$ cat config.mk
export PLATFORM = asap7
export DESIGN_NAME = pal_range_scanner
export DESIGN_NICKNAME = d
export VERILOG_FILES = /design/src/rtl/pal_pkg.sv /design/src/rtl/pal_scan_watchdog.sv /design/src/rtl/pal_range_scanner.sv
export SDC_FILE = /design/constraint.sdc
export NUM_CORES = 1
export LEC_CHECK = 0
export ABC_CLOCK_PERIOD_IN_PS = 550
export BUFFER_PORTS_ARGS = -buffer_cell BUFx4_ASAP7_75t_R
export CORE_MARGIN = 1.2
export CORE_UTILIZATION = 49
export CORNER = BC
export DETAILED_ROUTE_END_ITERATION = 8
export PLACE_DENSITY = 0.76
export SKIP_LAST_GASP = 1
export SLEW_MARGIN = 25
export SYNTH_ARGS = -nofsm -noshare
export SYNTH_HDL_FRONTEND = slang
export SYNTH_SLANG_ARGS = --single-unit
$ cat constraint.sdc
# times in ps, capacitances in fF
create_clock -name clock -period 550 [get_ports clock]
set_clock_uncertainty 15 [all_clocks]
set_input_delay 27.5 -clock clock [delete_from_list [all_inputs] [get_ports clock]]
set_output_delay 27.5 -clock clock [all_outputs]
set_load 2 [all_outputs]
$ cat src/rtl/pal_pkg.sv
// Shared definitions for the palindrome range scanner and the analyzer top-level wiring.
package pal_pkg;

  localparam int PAL_WIDTH   = 32;
  localparam int PAL_TIMEOUT = 64;

  typedef enum logic [2:0] {
    ST_IDLE,
    ST_LOAD,
    ST_RUN,
    ST_RECORD,
    ST_NEXT,
    ST_DONE
  } scan_state_t;

endpackage

$ cat src/rtl/pal_scan_watchdog.sv
// Down-counter guarding one number's RUN phase; expired flags the final allowed RUN cycle.
module pal_scan_watchdog #(
  parameter int TIMEOUT = 64
) (
  input  logic clock,
  input  logic reset,
  input  logic load,
  input  logic tick,
  output logic expired
);

  localparam int CW = $clog2(TIMEOUT + 1);

  logic [CW-1:0] count;

  always_ff @(posedge clock) begin
    if (!reset) begin
      count <= '0;
    end else if (load) begin
      count <= CW'(TIMEOUT);
    end else if (tick && count != '0) begin
      count <= count - 1'b1;
    end
  end

  assign expired = (count == CW'(1));

endmodule

$ cat src/rtl/pal_range_scanner.sv
// Walks an inclusive unsigned range, feeding each number to pal_number_analyzer and tallying palindromes.
// Optional RUN watchdog compiled in with PAL_SCAN_TIMEOUT_EN.
module pal_range_scanner
  import pal_pkg::*;
#(
  parameter int WIDTH   = PAL_WIDTH,
  parameter int COUNT_W = 16,
  parameter int TIMEOUT = PAL_TIMEOUT
) (
  input  logic               clock,
  input  logic               reset,
  input  logic               start,
  input  logic [WIDTH-1:0]   range_lo,
  input  logic [WIDTH-1:0]   range_hi,
  output logic [WIDTH-1:0]   ana_number,
  output logic               ana_enable,
  input  logic               ana_ready,
  input  logic               ana_is_pal,
  output logic               busy,
  output logic               done,
  output logic [COUNT_W-1:0] pal_count,
  output logic [WIDTH-1:0]   last_pal,
  output logic               error
);

  scan_state_t        state, state_next;
  logic [WIDTH-1:0]   cur;
  logic [WIDTH-1:0]   hi_q;
  logic               run_first;
  logic               ready_ok;
  logic               wd_fire;

  // The analyzer was just held in reset by LOAD, so a ready seen on the first RUN cycle is stale.
  assign ready_ok = ana_ready && !run_first;

`ifdef PAL_SCAN_TIMEOUT_EN
  logic wd_expired;
  logic error_q;

  pal_scan_watchdog #(.TIMEOUT(TIMEOUT)) u_watchdog (
    .clock   (clock),
    .reset   (reset),
    .load    (state == ST_LOAD),
    .tick    (state == ST_RUN),
    .expired (wd_expired)
  );

  assign wd_fire = (state == ST_RUN) && !ready_ok && wd_expired;
  assign error   = error_q;

  always_ff @(posedge clock) begin
    if (!reset) begin
      error_q <= 1'b0;
    end else if ((state == ST_IDLE || state == ST_DONE) && start) begin
      error_q <= 1'b0;
    end else if (wd_fire) begin
      error_q <= 1'b1;
    end
  end
`else
  assign wd_fire = 1'b0;
  assign error   = 1'b0;
`endif

  always_comb begin
    state_next = state;
    case (state)
      ST_IDLE, ST_DONE: begin
        if (start) state_next = (range_lo > range_hi) ? ST_DONE : ST_LOAD;
      end
      ST_LOAD:   state_next = ST_RUN;
      ST_RUN: begin
        if (ready_ok)     state_next = ST_RECORD;
        else if (wd_fire) state_next = ST_DONE;
      end
      ST_RECORD: state_next = ST_NEXT;
      ST_NEXT:   state_next = (cur == hi_q) ? ST_DONE : ST_LOAD;
      default:   state_next = ST_IDLE;
    endcase
  end

  always_ff @(posedge clock) begin
    if (!reset) begin
      state     <= ST_IDLE;
      cur       <= '0;
      hi_q      <= '0;
      run_first <= 1'b0;
      pal_count <= '0;
      last_pal  <= '0;
    end else begin
      state <= state_next;
      case (state)
        ST_IDLE, ST_DONE: begin
          if (start) begin
            cur       <= range_lo;
            hi_q      <= range_hi;
            pal_count <= '0;
            last_pal  <= '0;
          end
        end
        ST_LOAD: run_first <= 1'b1;
        ST_RUN:  run_first <= 1'b0;
        ST_RECORD: begin
          if (ana_is_pal) begin
            if (pal_count != '1) pal_count <= pal_count + 1'b1;
            last_pal <= cur;
          end
        end
        // Compare before incrementing so an all-ones upper bound terminates cleanly.
        ST_NEXT: begin
          if (cur != hi_q) cur <= cur + 1'b1;
        end
        default: ;
      endcase
    end
  end

  assign ana_number = cur;
  assign ana_enable = (state == ST_RUN);
  assign busy       = (state == ST_LOAD) || (state == ST_RUN) ||
                      (state == ST_RECORD) || (state == ST_NEXT);
  assign done       = (state == ST_DONE);

endmodule

==> results of run 1 <==
[power by group]
| part | switching, uW | total [uW] | internal (uW) |
|---|---|---|---|
| sequential | 96.2 | 557 | 461 |
| clock | 142 | 381 | 239 |
| combinational | 348 | 751 | 402 |
| total | 586 | 1690 | 1100 |
[final cells by class]
type / instances / area [sq um] / share of cell area (%)
multi-input combinational: 559 / 59.7 / 45.8
sequential: 116 / 33.8 / 26.0
timing repair buffer: 246 / 22.5 / 17.3
inverter: 136 / 5.95 / 4.57
clock buffer: 25 / 4.74 / 3.64
tap: 106 / 3.09 / 2.37
clock inverter: 6 / 0.437 / 0.336
tie: 1 / 0.0437 / 0.0336
[cells in the mapped netlist, drive strengths merged (14+ instances only)]
cell type,number,area share [%]
AND2,55,4.7
NAND2,54,4.6
AO32,18,2.0
BUF,53,3.8
OA211,54,6.1
OA21,31,3.1
OR3,27,2.4
OAI21,18,2.0
DFFHQN,116,33
AO22,14,1.8
XOR2,34,5.3
OR2,21,1.8
INV,136,5.8
AO21,78,6.6
AND3,46,3.9
NOR2,14,1.2
OR4,21,2.1
[layer usage]
metal	vias to the layer above	GRT usage (%)	routed length, um
M3	625	19.7	1140
M7	-	0	0
M1	3415	-	-
M4	106	3.18	323
M5	0	3.27	102
M2	4593	26.4	975
M6	0	0	0
[final timing paths]
kind                          startpoint                          end  cells after the start
max                state[0]$_SDFFE_PN0P_  ana_number[16]$_SDFFE_PN0P_                      7
min                         range_lo[10]  ana_number[10]$_SDFFE_PN0P_                      4
max reg2reg        state[0]$_SDFFE_PN0P_  ana_number[16]$_SDFFE_PN0P_                      7
min reg2reg  ana_number[20]$_SDFFE_PN0P_  ana_number[20]$_SDFFE_PN0P_                      1
[sequential cells by signal, summed over array words and instances (netlist names)]
name        count
ana_number     32
hi_q           32
last_pal       32
pal_count      16
run_first       1
state           3
[metrics by stage]
stage | utilization, % | cell area [sq um] | power, uW | hold slack [ps] | setup slack (ps)
after floorplan | - | 103 | 1140 | 22.2 | 247
after global placement | 57.2 | 118 | 1300 | 30.2 | 216
final | 62.9 | 130 | 1690 | 1.42 | 212
after detailed placement | 57.2 | 118 | 1300 | 32.6 | 214
after global routing | 62.9 | 130 | 1740 | 0.0229 | 206
after CTS | 62.9 | 130 | 1690 | 0.533 | 216
[cells by family after synthesis]
group | count (synthesis) | share of synthesized area (%)
and+or+nand+nor | 254 | 22.4
xor gates and xnor gates | 44 | 6.83
AOI/OAI and AO/OA | 257 | 28.0
buffers and inverters | 189 | 9.56
adders and majority gates | 4 | 0.508
DFF | 116 | 32.7
other | 1 | 0.0423
[worst max-delay path, cell delays in order, from the launching register on]
cell and delay (ps):
DFFHQNx1 61, INVx1 25, OR3x1 28, OR4x1 25
OR5x1 39, NAND2x1 79, AO21x1 28, OA211x2 21
[repair_timing]
action                    in CTS  in global routing
hold buffers                  91                  0
resized for setup              0                  0
hold endpoints to repair      56                  0
setup buffers                  0                  0
==> flow_summary.toml, run 1 <==
[outcome]
status = "finished, final reports clean"

[timing]
hold_violations = 0
slew_violations = 0
slew_headroom_pct = 32.6
rsz0062_at_grt = "no"
setup_viol = 0
period_needed_ps = 338
max_freq_ghz = 2.96
tns_ps = 0
worst_pin_slew_ps = 216
finalCritPeriodShare_pct = 61.5

[floorplanning]
die_h_um = 16.9
ios = 153
die-area_sq_um = 286
core_area_sq_um = 207
num_rows = 53
die_w_um = 16.9
start_util_pct = 49.9

[global_route]
grtUsageTotal_pct = 10.7
grt_overflow_total = 0
grt_pass1_wl_um = 3950
grt_pass1_vias = 7874
grt_start_max_net_pins = 118

[cells_and_area]
diodes = 0
areaGrowthSynthToFinish_pct = 26.0
drive_above_1_share_pct = 45.7
fin_cells = 1195
layout_common_cells = "152 x BUFx4, 136 x INVx1, 116 x DFFHQNx1"
fill_cells = 1057
fin_nets = 1146
mostFrequentLayoutCell = "BUFx4"

[synthesis]
syn_area_sq_um = 103
synth_cell_types = 38
postSynthAreaPerCell_sq_um = 0.119
synth.net_count = 934
yosysSeqAreaShare_pct = 32.7
async_flop_share_pct = 0
synth_ff_type = "DFFHQNx1"
ys_warn_count = 1
syn-instance-count = 865
synth-seq-cells = 116

[power_and_ir_drop]
p_leak_uw = 0.0861
power_density_mw_per_mm2 = 13000
vdd_drop_max_mv = 4.08

[place]
place_congestion = 0.596
dpl.hpwl_um = 1880
placement.io_buffers = 151
place_inst = 1073

[clocking]
clock_sinks = 116
htreeDepth = 4
cts_buffer_depth = 2
clkLatencyLatePin_ps = 62
cts_tree = "done"
numCtsBuffers = 17
clk_pin_slew_ps = 11
cts_root_buf = "BUFx4"

[hold_path]
hold_class = "input port to flop"

[route]
vias = 8739
ant_nets = 0
first_pass_iters = 4
drtIter0Drc = 177
drc = 0
wl_um = 2550
vias_per_cell = 7.31
wire_per_inst_um = 2.13

[run]
max_cap_viol_count = 0

[worst_setup_path]
crit_required_ps = 586
reg2reg_slack_ps = 212
worstSetupPathType = "flop to flop"
critPathCaptureType = "flop"
cp_max_fo = 30
start_kind = "flop"
crit_arrival_ps = 374
No activity file was read; power rests on OpenSTA's default activity.
==> run 2, diff against run 1 <==
--- a/config.mk
+++ b/config.mk
@@ -5,7 +5,8 @@
 export SDC_FILE = /design/constraint.sdc
 export NUM_CORES = 1
 export LEC_CHECK = 0
-export ABC_CLOCK_PERIOD_IN_PS = 550
+export ABC_AREA = 1
+export ABC_CLOCK_PERIOD_IN_PS = 324
 export BUFFER_PORTS_ARGS = -buffer_cell BUFx4_ASAP7_75t_R
 export CORE_MARGIN = 1.2
 export CORE_UTILIZATION = 49
==> constraint.sdc (replaced) <==
# times in ps, capacitances in fF
create_clock -name clock -period 324 [get_ports clock]
set_clock_uncertainty 15 [all_clocks]
set_input_delay 16.2 -clock clock [delete_from_list [all_inputs] [get_ports clock]]
set_output_delay 16.2 -clock clock [all_outputs]
set_load 2 [all_outputs]
==> run 2 against run 1 <==
  * Flip-flop and latch count did not move
  * Worst setup slack got worse by 200 ps
  * Sequential power rose by 72%
  * Combinational power rose by 130%
  * Clock power rose by 100%
  * Total power rose by 100%
  * Non-clock buffer count rose by 95
  * Die area rose by 6.9%
  * Critical path type is now flop to output pin
  * Largest cell class unchanged
==> flow_summary.toml, run 2 <==
[clocking]
clkLatencyLatePin_ps = 63
cts_setup_buffers = 0
clk_pin_slew_ps = 12
clock_sinks = 116
numCtsBuffers = 17
cts_buffer_depth = 2
htreeDepth = 4
cts_tree = "done"
cts_root_buf = "BUFx4"

[synthesis]
syn_area_sq_um = 112
synth.net_count = 1010
async_flop_share_pct = 0
syn-instance-count = 941
yosysMostFrequentCell = "INVx1"
yosysSeqAreaShare_pct = 30.3
synth_cell_types = 40
synth-seq-cells = 116
ys_warn_count = 1
synth_area_leaders = "DFFHQNx1 30%, NAND2x1 8.5%, AOI21x1 6.7%"
yosys-top-cells-count = "153 x INVx1, 116 x DFFHQNx1, 109 x NAND2x1"
postSynthAreaPerCell_sq_um = 0.119
synth_top_cell_by_area = "DFFHQNx1"
yosysTopAreaCellShare_pct = 30.3
synth_ff_type = "DFFHQNx1"

[power_and_ir_drop]
vdd_drop_max_mv = 8.39
p_leak_uw = 0.0939
comb_power_share_pct = 49.8
p_sw_uw = 1330
seqPwrFrac_pct = 27.8
switching_share_pct = 38.5
power_density_mw_per_mm2 = 23400
p_int_uw = 2130
p_total_uw = 3460
p_clk_share_pct = 22.5

[worst_setup_path]
worstSetupPathType = "flop to output pin"
crit_required_ps = 293
critPathCaptureType = "output pin"
crit_arrival_ps = 283
start_kind = "flop"
cp_max_fo = 25

[global_route]
grt_pass1_wl_um = 4360
grt_overflow_total = 0
grt_pass1_vias = 8870
grtUsageTotal_pct = 11.0
grt_start_max_net_pins = 66

[floorplanning]
die-area_sq_um = 306
core_area_sq_um = 223
start_util_pct = 50.1
ios = 153
die_h_um = 17.5
die_w_um = 17.5
num_rows = 55

[timing]
period_needed_ps = 314
slew_violations = 0
setup_viol = 0
slew_headroom_pct = 45.2
hold_violations = 0
max_freq_ghz = 3.18
rsz0062_at_grt = "no"
worst_pin_slew_ps = 176
finalCritPeriodShare_pct = 96.9
tns_ps = 0

[route]
wl_um = 2720
drc = 0
vias_per_cell = 6.69
vias = 9245
ant_nets = 0
wire_per_inst_um = 1.97
drtIter0Drc = 109
first_pass_iters = 4

[cells_and_area]
areaGrowthSynthToFinish_pct = 32.1
mostFrequentLayoutCell = "BUFx2"
diodes = 0
fin_nets = 1327
drive_above_1_share_pct = 44.9
layout_common_cells = "179 x BUFx2, 153 x INVx1, 152 x BUFx4"

[place]
placement.io_buffers = 151
place_congestion = 0.564
dpl.hpwl_um = 1970

[run]
max_cap_viol_count = 0

[hold_path]
hold_class = "input port to flop"

[outcome]
status = "finished, final reports clean"
==> run 2: worst paths after layout <==
path / start / end / slack, ps / cells after the start
setup / recovery: state[2]$_SDFFE_PN0P_ / busy / 10 / 7
hold / removal: range_lo[21] / ana_number[21]$_SDFFE_PN0P_ / 0.4 / 7
setup reg to reg: state[2]$_SDFFE_PN0P_ / hi_q[23]$_SDFFE_PN0P_ / 25 / 7
hold reg to reg: ana_number[22]$_SDFFE_PN0P_ / ana_number[22]$_SDFFE_PN0P_ / 28 / 1
==> run 2: kinds of logic after synthesis <==
kind of cell	synth area share, %
DFF	30.3
other	0.0392
AOI/OAI and AO/OA	26.4
buffers and inverters	9.26
and+or+nand+nor	26.7
adders and majority gates	0.940
xor gates and xnor gates	6.32
==> run 2: layout make-up <==
cell class | instances | area, sq um
Timing Repair Buffer | 341 | 29.5
Sequential cell | 116 | 33.8
Clock inverter | 9 | 0.875
Fill cell | 1188 | 75.5
Tie cell | 1 | 0.0437
Inverter | 159 | 7.06
Multi-Input combinational cell | 622 | 67.5
Clock buffer | 23 | 5.47
Tap cell | 110 | 3.21
==> run 2: worst max-delay path: stages, from the launching register on <==
cell and delay [ps]:
DFFHQNx2 53, INVx3 21, AND3x1 25, BUFx5 30
INVx1 15, BUFx4f 26, NAND2x1 14, BUFx4 21
==> run 2: per-layer routing <==
layer	track usage [%]	vias to the layer above	wire (um)
M6	0	0	0
M3	23.4	508	1380
M2	24.5	4926	1010
M4	2.58	116	236
M7	0	-	0
M5	2.70	0	91
M1	-	3695	-
==> run 2: repair_timing <==
item / in CTS / in global routing
endpoints found under the hold margin: 81 / 3
gates cloned: 0 / 0
pin swaps: 0 / 0
hold buffers: 176 / 3
resized for setup: 2 / 4
setup endpoints to repair: 1 / 1
==> run 2: power groups by stage <==
stage | combinational (uW) | sequential [uW] | clock [uW]
floorplan | 1320 | 941 | 0
global placement | 1590 | 973 | 0
detailed placement | 1600 | 973 | 0
CTS | 1710 | 957 | 779
global route | 1790 | 968 | 799
finish | 1720 | 959 | 777
==> run 2: through the flow <==
step	utilization [%]	hold slack (ps)	cell area, sq um	worst slack [ps]	cells
global route	66.1	0.239	147	2.92	1381
global placement	57.4	27.0	128	35.7	1170
finish	66.1	0.408	147	9.93	1381
floorplan	-	12.3	112	70.2	941
CTS	66.0	0.000951	147	1.96	1378
detailed placement	57.4	27.4	128	30.2	1170
==> run 3, diff against run 2 <==
--- a/config.mk
+++ b/config.mk
@@ -5,14 +5,14 @@
 export SDC_FILE = /design/constraint.sdc
 export NUM_CORES = 1
 export LEC_CHECK = 0
-export ABC_AREA = 1
+export ABC_AREA = 0
 export ABC_CLOCK_PERIOD_IN_PS = 324
 export BUFFER_PORTS_ARGS = -buffer_cell BUFx4_ASAP7_75t_R
 export CORE_MARGIN = 1.2
 export CORE_UTILIZATION = 49
 export CORNER = BC
 export DETAILED_ROUTE_END_ITERATION = 8
-export PLACE_DENSITY = 0.76
+export PLACE_DENSITY = 0.79
 export SKIP_LAST_GASP = 1
 export SLEW_MARGIN = 25
 export SYNTH_ARGS = -nofsm -noshare
==> run 3 against run 2 <==
  * The flow now finishes with violations (negative hold slack)
  * Global-route usage is 0.32 points higher
  * Sequential power is 3.8% lower
  * Maximum frequency is 0.72% higher
  * Register-to-register slack worse by 13 ps
  * Worst hold slack worse by 1.7 ps
==> flow_summary.toml, run 3 (synthesized netlist as in run 1, its figures left out) <==
[outcome]
status = "finished, violations left"
violations = "negative hold slack"

[timing]
max_freq_ghz = 3.21
slew_violations = 0
worst_slack_ps = 12.2
worst_pin_slew_ps = 127
setup_viol = 0
slew_headroom_pct = 60.2
finalCritPeriodShare_pct = 96.2
rsz0062_at_grt = "no"
hold_violations = 1
fin_hold_ws_ps = -1.29
period_needed_ps = 312
tns_ps = 0

[worst_setup_path]
critPathCaptureType = "flop"
start_kind = "flop"
cp_max_fo = 5
startpoint = "ana_number[16]$_SDFFE_PN0P_"
crit_arrival_ps = 353
crit_required_ps = 365
rr_startpoint = "ana_number[16]$_SDFFE_PN0P_"
worstSetupPathType = "flop to flop"

[route]
vias_per_cell = 7.21
ant_nets = 0
first_pass_iters = 4
drc = 0
wire_per_inst_um = 2.09
wl_um = 2680
drtIter0Drc = 213
vias = 9234

[clocking]
cts_setup_buffers = 0
clk_pin_slew_ps = 11
htreeDepth = 4
clock_sinks = 116
cts_buffer_depth = 2
clkLatencyLatePin_ps = 62
numCtsBuffers = 17
cts_root_buf = "BUFx4"
cts_tree = "done"

[floorplanning]
ios = 153
die_h_um = 16.9
die-area_sq_um = 286
die_w_um = 16.9
core_area_sq_um = 207
num_rows = 53
start_util_pct = 49.9

[global_route]
grt_overflow_total = 0
grt_pass1_vias = 8329
grt_util_m2_pct = 26.9
busiest_layer = "M2"
grt_pass1_wl_um = 4190
grtUsageTotal_pct = 11.3
use_m4_pct = 3.49
grt_util_m3_pct = 21.8
grt_start_max_net_pins = 78

[cells_and_area]
fin_cells = 1281
areaGrowthSynthToFinish_pct = 33.0
drive_above_1_share_pct = 49.7
layout_common_cells = "163 x BUFx2, 152 x BUFx4, 136 x INVx1"
diodes = 0
mostFrequentLayoutCell = "BUFx2"
fin_nets = 1233

[place]
placement.io_buffers = 151
place_congestion = 0.606
dpl.hpwl_um = 1930
preCtsSetupSlack_ps = 12.1
place_inst = 1088

[power_and_ir_drop]
p_leak_uw = 0.0918
vdd_drop_max_mv = 6.72
power_density_mw_per_mm2 = 22200
p_total_uw = 3050

[hold_path]
min_from = "reset"
hold_class = "input port to flop"

[run]
max_cap_viol_count = 0
run 3: cell count changes in the layout (fill, tap and decap cells not counted), sizes merged, moves of 18 or more:
cell / delta
AO22: -22
NAND2: -57
OR3: +25
OR4: +18
AO21: +32
INV: -28
AOI21: -56
NOR2: -62
OA211: +18
run 3: critical path, cell delays in order (launching register included):
cell	delay, ps
DFFHQNx1	47
OR5x1	48
OR4x2	39
OR5x1	40
OR4x2	39
OR3x1	25
AO21x1	16
AO32x1	21
BUFx2	14
run 3: area by class of cell:
type | count | area [sq um]
Fill cell | 1005 | 69.6
Multi-Input combinational cell | 559 | 59.7
Sequential cell | 116 | 33.8
Timing Repair Buffer | 333 | 29.1
Inverter | 136 | 5.95
Clock buffer | 26 | 5.50
Tap cell | 106 | 3.09
Clock inverter | 4 | 0.292
Tie cell | 1 | 0.0437
run 3: report_power, final:
group	total [uW]	leakage (uW)	switching (uW)	internal, uW
Clock	716	0.00544	239	478
Sequential	923	0.0189	141	782
Combinational	1410	0.0674	653	758
Total	3050	0.0918	1030	2020
run 3: per-layer routing:
metal  wire length, um  part of all wire (%)  vias up
M7                   0                     0        -
M6                   0                     0        0
M5                 105                   3.9        0
M4                 351                    13      120
M3                1250                    47      732
M2                 970                    36     4794
M1                   -                     -     3588
run 3: path summary, 6_finish.rpt:
| path | end | slack, ps | cells after the start |
|---|---|---|---|
| worst min-delay path | state[1]$_SDFFE_PN0P_ | -1 | 3 |
| worst max register to register | ana_number[31]$_SDFFE_PN0P_ | 12 | 8 |
| worst max-delay path | ana_number[31]$_SDFFE_PN0P_ | 12 | 8 |
| worst min register to register | ana_number[20]$_SDFFE_PN0P_ | 34 | 1 |
run 3: through the flow:
step           cell area [sq um]  utilization, %  hold WS [ps]
2_1_floorplan                103               -          10.9
3_3_place_gp                 120            57.8          30.1
3_5_place_dp                 120            57.8          30.1
4_1_cts                      137            66.4         0.278
5_1_grt                      137            66.4         0.228
6_report                     137            66.4         -1.29
run 3: repair_timing:
action,in CTS,in global routing
hold endpoints to repair,73,0
setup endpoints to repair,0,1
resized for setup,0,1
hold buffers,163,0
